### src/rtl/uart_tx_arbiter.sv
// N-port byte arbiter feeding one UART transmitter: per-port holding registers,
// round-robin selection and an optional line lock held until a port sends 0x0A.
module uart_tx_arbiter #(
  parameter int N            = 4,
  parameter int LINE_LOCK    = 1,
  parameter int LOCK_TIMEOUT = 1_000_000
) (
  input  logic           SYSCLK,
  input  logic           RESET,
  input  logic [8*N-1:0] reqData,
  input  logic [N-1:0]   reqValid,
  output logic [N-1:0]   reqReady,
  output logic [7:0]     txData,
  output logic           txStb,
  input  logic           txRdy,
  output logic [N-1:0]   grant,
  output logic           locked
);

  localparam int IW = (N > 1) ? $clog2(N) : 1;
  localparam int CW = (LOCK_TIMEOUT > 1) ? $clog2(LOCK_TIMEOUT + 1) : 1;

  typedef enum logic [1:0] {IDLE, STROBE, SETTLE, WAITRDY} state_t;

  state_t        stateReg;
  logic [N-1:0]  fullVec;
  logic [7:0]    holdByte [N];
  logic [N-1:0]  winClear;
  logic [N-1:0]  eligible;
  logic [N-1:0]  winOneHot;
  logic [IW-1:0] winIdx;
  logic          found;
  logic          startXfer;
  logic [IW-1:0] lastReg;
  logic [IW-1:0] lockPortReg;
  logic          lockedReg;
  logic [CW-1:0] idleCountReg;

  // One holding register per port; it never captures and loses a win in the same cycle.
  for (genvar gi = 0; gi < N; gi++) begin : gHold
    logic       fullReg;
    logic [7:0] byteReg;

    always_ff @(posedge SYSCLK) begin
      if (RESET) begin
        fullReg <= 1'b0;
        byteReg <= 8'h00;
      end else if (reqValid[gi] && !fullReg) begin
        fullReg <= 1'b1;
        byteReg <= reqData[8*gi +: 8];
      end else if (winClear[gi]) begin
        fullReg <= 1'b0;
      end
    end

    assign fullVec[gi]  = fullReg;
    assign holdByte[gi] = byteReg;
  end

  assign reqReady = ~fullVec;
  assign locked   = lockedReg;

  // Round-robin search starting one past the last winner.
  always_comb begin
    eligible = fullVec;
    if (LINE_LOCK != 0 && lockedReg)
      eligible = fullVec & (N'(1) << lockPortReg);
    found  = 1'b0;
    winIdx = '0;
    for (int k = 1; k <= N; k++) begin
      if (!found && eligible[(int'(lastReg) + k) % N]) begin
        found  = 1'b1;
        winIdx = IW'((int'(lastReg) + k) % N);
      end
    end
  end

  assign winOneHot = N'(1) << winIdx;
  assign startXfer = (stateReg == IDLE) && txRdy && found;
  assign winClear  = startXfer ? winOneHot : '0;

  always_ff @(posedge SYSCLK) begin
    if (RESET) begin
      stateReg     <= IDLE;
      txStb        <= 1'b0;
      txData       <= 8'h00;
      grant        <= '0;
      lastReg      <= IW'(N - 1);
      lockedReg    <= 1'b0;
      lockPortReg  <= '0;
      idleCountReg <= '0;
    end else begin
      txStb <= 1'b0;
      if (lockedReg && fullVec[lockPortReg])
        idleCountReg <= '0;
      case (stateReg)
        IDLE: begin
          if (startXfer) begin
            stateReg     <= STROBE;
            txStb        <= 1'b1;
            txData       <= holdByte[winIdx];
            grant        <= winOneHot;
            lastReg      <= winIdx;
            idleCountReg <= '0;
            if (LINE_LOCK != 0) begin
              lockedReg   <= (holdByte[winIdx] != 8'h0A);
              lockPortReg <= winIdx;
            end
          end else if (lockedReg && !fullVec[lockPortReg]) begin
            // Idle lock timer: release once the owner has been silent long enough.
            if (idleCountReg == CW'(LOCK_TIMEOUT - 1)) begin
              lockedReg    <= 1'b0;
              idleCountReg <= '0;
            end else begin
              idleCountReg <= idleCountReg + CW'(1);
            end
          end
        end
        STROBE:  stateReg <= SETTLE;
        SETTLE:  stateReg <= WAITRDY;
        WAITRDY: if (txRdy) stateReg <= IDLE;
        default: stateReg <= IDLE;
      endcase
    end
  end

endmodule
### config.mk
export PLATFORM = ihp-sg13g2
export DESIGN_NAME = uart_tx_arbiter
export DESIGN_NICKNAME = d
export VERILOG_FILES = /design/src/rtl/uart_tx_arbiter.sv
export SDC_FILE = /design/constraint.sdc
export NUM_CORES = 1
export LEC_CHECK = 0
export BUFFER_PORTS_ARGS = -buffer_cell sg13g2_buf_4
export CORE_AREA = 30 30 156 159
export CTS_CLUSTER_SIZE = 6
export DETAILED_ROUTE_END_ITERATION = 16
export DIE_AREA = 0 0 186 189
export GPL_TIMING_DRIVEN = 0
export HOLD_SLACK_MARGIN = 0.02
export PLACE_DENSITY_LB_ADDON = 0.15
export SLEW_MARGIN = 40
export SYNTH_ARGS = -nofsm -noshare
export SYNTH_HDL_FRONTEND = slang
export SYNTH_SLANG_ARGS = --single-unit
### constraint.sdc
create_clock -name SYSCLK -period 2.45 [get_ports SYSCLK]
set_input_delay 0.1225 -clock SYSCLK [delete_from_list [all_inputs] [get_ports SYSCLK]]
set_output_delay 0.1225 -clock SYSCLK [all_outputs]
set_load 0.1 [all_outputs]
==> summary.md, run 1 <==
| Metric | Value |
|---|---|
| Worst Hold Depth | `2` |
| Post-CTS Setup Bufs | `0` |
| GP Congestion | `about 0.52` |
| Worst Reg-to-Reg Cells | `12` |
| Port bufs | `55` |
| Synth top area cells | `dfrbpq_1 48%, nand2_1 10%, a21oi_1 9.4%` |
| Flop-to-flop setup slack | `0.25 ns` |
| Seq/Total Area, Yosys | `0.481` |
| Mean post-synth cell area | `15.3 um^2` |
| Power Density | `323 nW/um^2` |
| Setup repair after global routing missed its margin | `no` |
| Hold Worst Slack | `0.0490 ns` |
| Core Region | `16,200 um^2` |
| Syn Std Cell Area | `7730 um^2` |
| Die width | `roughly 190 um` |
| Max Clk Rate | `0.454 GHz` |
| Crit-path max FO | `8` |
| Synth-to-layout area growth | `32.1%` |
| Die area | `35,200 um^2` |
| Yosys top cell by area | `dfrbpq_1` |
| Top cell type's share of synthesized area | `0.481` |
| Total number of vias | `4,174` |
| Worst min path class | `in2reg` |
| Deepest clock path buffer count | `2` |
| H-tree depth | `4` |
| Final setup vio count | `0` |
| Worst skew pair latency | `between 0.3 and 0.4 ns` |
| Max Slew Vio Count | `0` |
| R2R Path End | `idleCountReg[13]` |
| Number of DRC markers in iteration 0 | `between 200 and 250` |
| FP Rows | `34` |
| Worst IR Drop VDD | `between 0.004 and 0.005 V` |
| Initial Utilization | `0.478` |
| Crit path DAT | `2.40 ns` |
| CP most frequent cell | `buf_1` |
| Tap Cells | `0` |
| Max-Cap Viols | `0` |
| Synth warnings | `1` |
| Area post-placement | `9260 um^2` |
| Ordered list of cells on the worst path | `buf_8 -> buf_1 -> mux2_1 -> a22oi_1 -> nand3_1 -> a221oi_1 -> buf_4 -> buf_1 -> buf_4 -> buf_1 -> nand4_1 -> a21oi_1` |
| Clk sinks | `76` |
| Ant. Diodes | `0` |
| Most common cell after layout, fill and taps aside | `nand2_1` |
| Synth unique cells | `29` |
| Post-Syn Instances | `504` |
| Critical path required time | `2.65 ns` |
| Skew final | `0.0110 ns` |
| CP max stage delay | `0.22 ns` |
| Setup crit start kind | `flop` |
| Non-filler cells, final | `714` |
| Global-route wire length before repair | `28,100 um` |
| Pin count of the biggest net entering global routing | `17` |
| Slowest CP cell | `mux2_1` |
| Launch point of the worst reg-to-reg path | `lockPortReg[0]` |
| Clock slew at reported path FFs | `roughly 0.04 ns` |
| Layout net count | `751` |
| Power Total | `3.30 mW` |
| Share of cells above drive strength 1 | `0.119` |
| Hold Crit Start | `txRdy` |
| HPWL after DPL | `14,200 um` |
| # IOs | `57` |
| Crit end category | `flop` |
| Die Y | `around 190 um` |
| Setup tns final | `0 ns` |
| CTS tree | `done` |
| Total GRT Usage | `0.0704` |
| Slew headroom | `0.853` |
| Root Buffer | `buf_4` |
| Drt pass-1 iters | `4` |
| Worst-Margin Slew | `0.369 ns` |
| Most frequent cells in the layout | `111 x nand2_1, 80 x a21oi_1, 76 x dfrbpq_1, 76 x tiehi, 60 x buf_4` |
| Outcome | `finished with violations` |
| GR Overflow Total | `0` |
| Final min period | `2.20 ns` |
| WL final | `18,000 um` |
| Design area | `approximately 10,000 um^2` |
| Filler cell count | `~840` |
| Number of global-route vias before repair | `4,190` |
| TritonCTS Buffers | `17` |
| Routed len/inst | `25.2 um` |
| Yosys reg bits | `76` |
| Remaining antenna violation count | `0` |
| Placed Cells | `660` |
| Number of antenna violations at the first check in global routing | `0` |
| Pleak | `approximately 430 nW` |
| Setup CP Type | `reg2reg` |
| Period utilization | `0.898` |
| Via-per-instance ratio | `5.85` |
| Hold endpoint | `stateReg[0]` |
| Failing checks | `max-fanout violations` |
| Max-fanout violation count | `1` |
| Residual DRC count | `0` |
| Final hold vios | `0` |
[critical path, delay by kind of cell, from the launching register on]
family	cells	cell delay (ns)
flops	1	0.19
simple gates	2	0.34
mux	1	0.22
compound gates	3	0.47
buf+inv	6	0.86
[synthesized netlist by cell type, drive strengths merged]
| cell | number |
|---|---|
| a21o | 6 |
| a21oi | 80 |
| a221oi | 5 |
| a22oi | 8 |
| and2 | 8 |
| and3 | 5 |
| and4 | 3 |
| buf | 41 |
| dfrbpq | 76 |
| inv | 21 |
| mux2 | 3 |
| mux4 | 9 |
| nand2 | 111 |
| nand2b | 5 |
| nand3 | 13 |
| nand3b | 12 |
| nand4 | 8 |
| nor2 | 26 |
| nor2b | 11 |
| nor3 | 14 |
| nor4 | 8 |
| o21ai | 24 |
| or2 | 4 |
| or3 | 2 |
| tiehi | 1 |
[flip-flops by register name, summed over array words and instances (netlist names)]
register / cells
lockPortReg: 2
idleCountReg: 20
gHold.fullReg: 4
gHold.byteReg: 32
lastReg: 2
locked: 1
txStb: 1
grant: 4
stateReg: 2
txData: 8
[per-stage QoR]
step / util / setup WS [ns]
floorplan: - / 0.642
global placement: 0.562 / 0.785
detailed placement: 0.573 / 0.283
CTS: 0.632 / 0.262
global route: 0.632 / 0.102
finish: 0.632 / 0.250
[repair_timing]
item                                   CTS  global route
gates resized for setup                  0             0
endpoints found under the hold margin   34             0
hold buffers                            33             0
[worst max-delay path by stage]
stage	slack, ns	end	start
after CTS	0.26	idleCountReg[13]	lockPortReg[0]
after global routing	0.10	idleCountReg[15]	lockPortReg[0]
after global placement	0.79	locked	lockPortReg[0]
final	0.25	idleCountReg[13]	lockPortReg[0]
after floorplan	0.64	locked	locked
after detailed placement	0.28	idleCountReg[13]	lockPortReg[0]
[where the power goes]
part,internal (mW),switching (mW),total (mW)
combinational,0.297,0.376,0.673
sequential,1.76,0.0279,1.79
clock,0.497,0.340,0.837
[kinds of logic (layout without fill, tap and decap cells)]
kind of cell           after synthesis  after routing  share of synthesized area
other                                1             76                   0.000939
multiplexers                        12             12                     0.0514
buffers and inverters               62            197                     0.0608
AND/OR/NAND/NOR                    230            230                      0.253
flip-flops                          76             76                      0.481
AO/OA/AOI/OAI                      123            123                      0.152
[per-layer routing]
metal   wire (um)  track usage  up-vias
Metal1          -            -     2151
Metal4        698            0        0
Metal5          0            0        -
Metal2       9980        0.188     1900
Metal3       7280        0.102      123
[final cells by class]
| type | instances | area, um^2 | area share |
|---|---|---|---|
| Clock buffer | 17 | 392 | 0.0384 |
| Inverter | 21 | 114 | 0.0112 |
| Buffer | 41 | 356 | 0.0348 |
| Sequential cell | 76 | 3720 | 0.364 |
| Clock inverter | 4 | 21.8 | 0.00213 |
| Multi-Input combinational cell | 365 | 3530 | 0.346 |
| Timing Repair Buffer | 114 | 1530 | 0.149 |
| Tie cell | 76 | 552 | 0.0540 |
Power figures use the tool's default switching activity.
==> run 2, diff against run 1 <==
--- a/config.mk
+++ b/config.mk
@@ -6,10 +6,10 @@
 export NUM_CORES = 1
 export LEC_CHECK = 0
 export BUFFER_PORTS_ARGS = -buffer_cell sg13g2_buf_4
-export CORE_AREA = 30 30 156 159
+export CORE_AREA = 30 30 153 156
 export CTS_CLUSTER_SIZE = 6
 export DETAILED_ROUTE_END_ITERATION = 16
-export DIE_AREA = 0 0 186 189
+export DIE_AREA = 0 0 183 186
 export GPL_TIMING_DRIVEN = 0
 export HOLD_SLACK_MARGIN = 0.02
 export PLACE_DENSITY_LB_ADDON = 0.15
==> run 2 against run 1 <==
The flow still finishes with violations (max-fanout violations); first-iteration DRC count up 36%; power increased by 0.24%; combinational power about the same; sequential share of layout area is the same; utilization grew 3.7 points; critical path type unchanged; largest cell class unchanged.
==> summary.md, run 2 (synthesis results as in run 1) <==
| Metric | Value |
|---|---|
| Crit path capture | `idleCountReg[13]` |
| Worst min path class | `in2reg` |
| Number of global-route vias before repair | `4,189` |
| Number of flip-flops in the largest register | `32` |
| Crit-path max FO | `8` |
| Period utilization | `0.902` |
| Layout net count | `751` |
| Drt pass-1 iters | `4` |
| CTS tree | `done` |
| Crit end category | `flop` |
| Clk sinks | `76` |
| FP Rows | `33` |
| DR WL Metal4 | `between 700 and 800 um` |
| Crit path DAT | `2.42 ns` |
| Initial Utilization | `0.506` |
| Final hold vios | `0` |
| GR Overflow Total | `0` |
| Worst Reg-to-Reg Cells | `12` |
| R2R Path End | `idleCountReg[13]` |
| Remaining antenna violation count | `0` |
| Residual DRC count | `0` |
| Number of DRC markers in iteration 0 | `338` |
| Power Total | `3.31 mW` |
| # IOs | `57` |
| Most common cell after layout, fill and taps aside | `nand2_1` |
| Ant. Diodes | `0` |
| Post-CTS Setup Bufs | `0` |
| Max-fanout violation count | `1` |
| Most frequent cells in the layout | `111 x nand2_1, 80 x a21oi_1, 76 x dfrbpq_1, 76 x tiehi, 60 x buf_4` |
| Die width | `around 180 um` |
| Synth-to-layout area growth | `32.1%` |
| Launch point of the worst reg-to-reg path | `lockPortReg[0]` |
| Pleak | `384 nW` |
| Power Density | `324 nW/um^2` |
| Top reg by flops | `gHold.byteReg` |
| Worst IR Drop VDD | `0.00466 V` |
| Core Region | `roughly 15,000 um^2` |
| Number of antenna violations at the first check in global routing | `0` |
| Setup repair after global routing missed its margin | `no` |
| Pin count of the biggest net entering global routing | `17` |
| Tap Cells | `0` |
| Skew final | `slightly below 0.006 ns` |
| Via-per-instance ratio | `5.92` |
| Setup CP Type | `reg2reg` |
| Share of cells above drive strength 1 | `0.119` |
| Post_cts resized | `0` |
| Clock slew at reported path FFs | `0.03 ns` |
| Critical path required time | `approximately 2.7 ns` |
| Flop-to-flop setup slack | `0.24 ns` |
| Total GRT Usage | `0.0745` |
| Wl on Metal2 | `~10,000 um` |
| Setup tns final | `0 ns` |
| TritonCTS Buffers | `17` |
| Worst skew pair latency | `roughly 0.34 ns` |
| Largest regs | `gHold.byteReg: 32 flops, idleCountReg: 20 flops, txData: 8 flops` |
| Wire length on Metal3 | `around 7400 um` |
| Critical Path Start | `lockPortReg[0]` |
| Outcome | `finished with violations` |
| Area post-placement | `approximately 9000 um^2` |
| Port bufs | `55` |
| Routed len/inst | `25.6 um` |
| Root Buffer | `buf_4` |
| Die Y | `between 150 and 200 um` |
| H-tree depth | `4` |
| Setup crit start kind | `flop` |
| Deepest clock path buffer count | `2` |
| Failing checks | `max-fanout violations` |
| Max-Cap Viols | `0` |
| GP Congestion | `around 0.53` |
| Worst-Margin Slew | `0.352 ns` |
| HPWL after DPL | `14,200 um` |
| Final min period | `about 2.2 ns` |
| Max Slew Vio Count | `0` |
| Die area | `34,000 um^2` |
| WL final | `between 15,000 and 20,000 um` |
| Global-route wire length before repair | `~29,000 um` |
| Design area | `10,200 um^2` |
| Filler cell count | `723` |
| Total number of vias | `4,228` |
| Max Clk Rate | `0.452 GHz` |
| Slew headroom | `0.860` |
| Final setup vio count | `0` |
## run 2: how the worst min path moves through the flow
stage | startpoint | end | slack [ns] | depth (start not counted)
6_report | txRdy | stateReg[0] | 0.04 | 2
5_1_grt | txRdy | stateReg[0] | 0.04 | 2
4_1_cts | txRdy | stateReg[0] | 0.02 | 2
3_5_place_dp | gHold[1].byteReg[5] | gHold[1].byteReg[5] | 0.29 | 2
3_3_place_gp | gHold[0].byteReg[7] | gHold[0].byteReg[7] | 0.29 | 2
2_1_floorplan | reqData[0] | gHold[0].byteReg[0] | 0.23 | 2
## run 2: final cells by class
cell class | count | area (um^2) | share of cell area
Sequential cell | 76 | 3720 | 0.364
Multi-Input combinational cell | 365 | 3530 | 0.346
Timing Repair Buffer | 114 | 1530 | 0.149
Tie cell | 76 | 552 | 0.0540
Clock buffer | 17 | 392 | 0.0384
Buffer | 41 | 356 | 0.0348
Clock inverter | 4 | 21.8 | 0.00213
Inverter | 21 | 114 | 0.0112
## run 2: power breakdown
group	switching [mW]	internal [mW]
sequential	0.0282	1.76
combinational	0.379	0.297
clock	0.344	0.497
## run 2: repair_timing
item                                    4_1_cts  5_1_grt
hold buffers                                 33        0
endpoints found under the setup margin        0        0
endpoints found under the hold margin        34        0
## run 2: per-stage QoR
step | utilization | worst slack [ns] | std cells | hold WS (ns)
final | 0.669 | 0.239 | 714 | 0.0442
after global routing | 0.669 | 0.0502 | 714 | 0.0409
after CTS | 0.669 | 0.269 | 714 | 0.0223
after detailed placement | 0.607 | 0.296 | 660 | 0.293
after global placement | 0.594 | 0.782 | 634 | 0.288
after floorplan | - | 0.642 | 579 | 0.228
## run 2: critical path, cell delays in order (launching register included)
cell,delay (ns)
dfrbpq_1,0.19
buf_8,0.08
buf_1,0.16
mux2_1,0.22
a22oi_1,0.15
nand3_1,0.20
a221oi_1,0.21
buf_4,0.14
buf_1,0.17
buf_4,0.16
buf_1,0.18
nand4_1,0.15
a21oi_1,0.10
## run 2: routing by layer
metal / part of all wire / global-route usage
Metal4: 0.042 / 0.000662
Metal5: 0.00016 / 0
Metal2: 0.55 / 0.204
Metal3: 0.41 / 0.105
==> run 3, diff against run 2 <==
--- a/config.mk
+++ b/config.mk
@@ -6,10 +6,10 @@
 export NUM_CORES = 1
 export LEC_CHECK = 0
 export BUFFER_PORTS_ARGS = -buffer_cell sg13g2_buf_4
-export CORE_AREA = 30 30 153 156
+export CORE_AREA = 30 30 142 145
 export CTS_CLUSTER_SIZE = 6
 export DETAILED_ROUTE_END_ITERATION = 16
-export DIE_AREA = 0 0 183 186
+export DIE_AREA = 0 0 172 175
 export GPL_TIMING_DRIVEN = 0
 export HOLD_SLACK_MARGIN = 0.02
 export PLACE_DENSITY_LB_ADDON = 0.15
==> run 3 against run 2 <==
The flow still finishes with violations (max-fanout violations); clock-buffer cell count unchanged; sequential share of layout area unchanged; combinational power is 0.6% higher; worst setup slack improved by 0.046 ns; global-route usage grew 1.4 points; flip-flop and latch count stayed put; utilization is 14 points higher; worst hold slack better by 0.031 ns; clock skew shrank 0.0029 ns; design area unchanged; critical path depth unchanged; wire length up 4.3%; critical path type unchanged; critical endpoint unchanged.
==> summary.md, run 3 (synthesis results as in run 1) <==
| Metric | Value |
|---|---|
| Outcome | `finished with violations` |
| Failing checks | `max-fanout violations` |
| WL final | `19,000 um` |
| Critical path required time | `2.66 ns` |
| Filler cell count | `approximately 480` |
| Port bufs | `55` |
| Number of antenna violations at the first check in global routing | `0` |
| CTS tree | `done` |
| GP Congestion | `0.518` |
| Slew headroom | `0.833` |
| Core Region | `12,600 um^2` |
| Wl on Metal2 | `10,500 um` |
| Setup tns final | `0 ns` |
| Worst IR Drop VDD | `0.00456 V` |
| Wire length on Metal3 | `6960 um` |
| Die width | `172 um` |
| Initial Utilization | `0.612` |
| Final setup vio count | `0` |
| Number of global-route vias before repair | `between 4k and 5k` |
| Setup repair after global routing missed its margin | `no` |
| Max Clk Rate | `0.462 GHz` |
| Power Density | `323 nW/um^2` |
| Max-fanout violation count | `1` |
| FP Rows | `30` |
| Post-CTS Setup Bufs | `0` |
| Clk sinks | `76` |
| Crit end category | `flop` |
| Number of flip-flops in the largest register | `32` |
| Period utilization | `0.884` |
| Top reg by flops | `gHold.byteReg` |
| Via-per-instance ratio | `between 6 and 7` |
| Total GRT Usage | `0.0881` |
| Pleak | `approximately 230 nW` |
| Number of DRC markers in iteration 0 | `roughly 430` |
| Crit-path max FO | `8` |
| Power Total | `~3.3 mW` |
| Largest regs | `gHold.byteReg: 32 flops, idleCountReg: 20 flops, txData: 8 flops` |
| Hold Worst Slack | `0.0750 ns` |
| Clock slew at reported path FFs | `0.03 ns` |
| Sequential cell area | `3720 um^2` |
| Worst skew pair latency | `0.33 ns` |
| GR Overflow Total | `0` |
| Grt Metal2 use | `0.242` |
| Tap Cells | `0` |
| Final hold vios | `0` |
| Routing usage on Metal4 | `0.00894` |
| Max-Cap Viols | `0` |
| Drt pass-1 iters | `5` |
| Max Slew Vio Count | `0` |
| Die Y | `around 180 um` |
| Share of cells above drive strength 1 | `0.119` |
| Post_cts resized | `0` |
| Flop-to-flop setup slack | `approximately 0.29 ns` |
| Layout net count | `751` |
| TritonCTS Buffers | `17` |
| Remaining antenna violation count | `0` |
| H-tree depth | `4` |
| Area of the multi-input gates | `3530 um^2` |
| Synth-to-layout area growth | `32.1%` |
| Root Buffer | `buf_4` |
| DR WL Metal4 | `around 1600 um` |
| Setup crit start kind | `flop` |
| Skew final | `0.00300 ns` |
| Top Usage Layer GRT | `Metal2` |
| Deepest clock path buffer count | `2` |
| Ant. Diodes | `0` |
| Most common cell after layout, fill and taps aside | `nand2_1` |
| Residual DRC count | `0` |
| # IOs | `57` |
| Worst-Margin Slew | `0.419 ns` |
| Routed len/inst | `26.7 um` |
| Grt Metal3 use | `0.115` |
| Global-route wire length before repair | `29,900 um` |
| Crit path DAT | `~2.4 ns` |
| Total number of vias | `~4.4k` |
| Die area | `between 30,000 and 40,000 um^2` |
| Final min period | `between 2 and 2.5 ns` |
| Setup CP Type | `reg2reg` |
| Pin count of the biggest net entering global routing | `17` |
| HPWL after DPL | `14,100 um` |
| Worst min path class | `in2reg` |
| Most frequent cells in the layout | `111 x nand2_1, 80 x a21oi_1, 76 x dfrbpq_1, 76 x tiehi, 60 x buf_4` |
-- run 3: cell counts in the layout (fill, tap and decap cells not counted) --
Identical to the previous run, type by type.
-- run 3: path summary, 6_finish.rpt --
kind	endpoint	from	cells after the start
max	idleCountReg[13]	lockPortReg[0]	12
min reg2reg	txData[2]	txData[2]	2
max reg2reg	idleCountReg[13]	lockPortReg[0]	12
min	stateReg[0]	txRdy	2
-- run 3: layout make-up --
type                    count  area share
clock buffers              17      0.0384
multi-input cells         365       0.346
tie cells                  76      0.0540
repair buffers            114       0.149
clock inverters             4     0.00213
flip-flops and latches     76       0.364
inverters                  21      0.0112
plain buffers              41      0.0348
-- run 3: stage by stage --
step                      cells  cell area, um^2  worst slack [ns]  utilization
final                       714            10200             0.285        0.809
after global routing        714            10200            0.0956        0.809
after CTS                   714            10200             0.295        0.809
after detailed placement    660             9260             0.320        0.734
after global placement      634             9080             0.800        0.719
after floorplan             579             8280             0.642            -
-- run 3: power by group --
part,internal [mW],switching (mW)
Clock,0.497,0.332
Combinational,0.297,0.382
Sequential,1.76,0.0296
-- run 3: what timing repair did --
| item | CTS | global route |
|---|---|---|
| hold buffers | 33 | 0 |
| setup endpoints to repair | 0 | 0 |
| hold endpoints to repair | 34 | 0 |
-- run 3: per-layer routing --
metal	up-vias	part of all wire
Metal5	-	0
Metal4	0	0.082
Metal3	241	0.37
Metal2	2027	0.55
Metal1	2150	-
-- run 3: worst max-delay path, cell delays in order, from the launching register on --
cell and delay (ns):
dfrbpq_1 0.19, buf_8 0.08, buf_1 0.16, mux2_1 0.22, a22oi_1 0.14, nand3_1 0.19, a221oi_1 0.21, buf_4 0.14
buf_1 0.16, buf_4 0.15, buf_1 0.17, nand4_1 0.15, a21oi_1 0.10
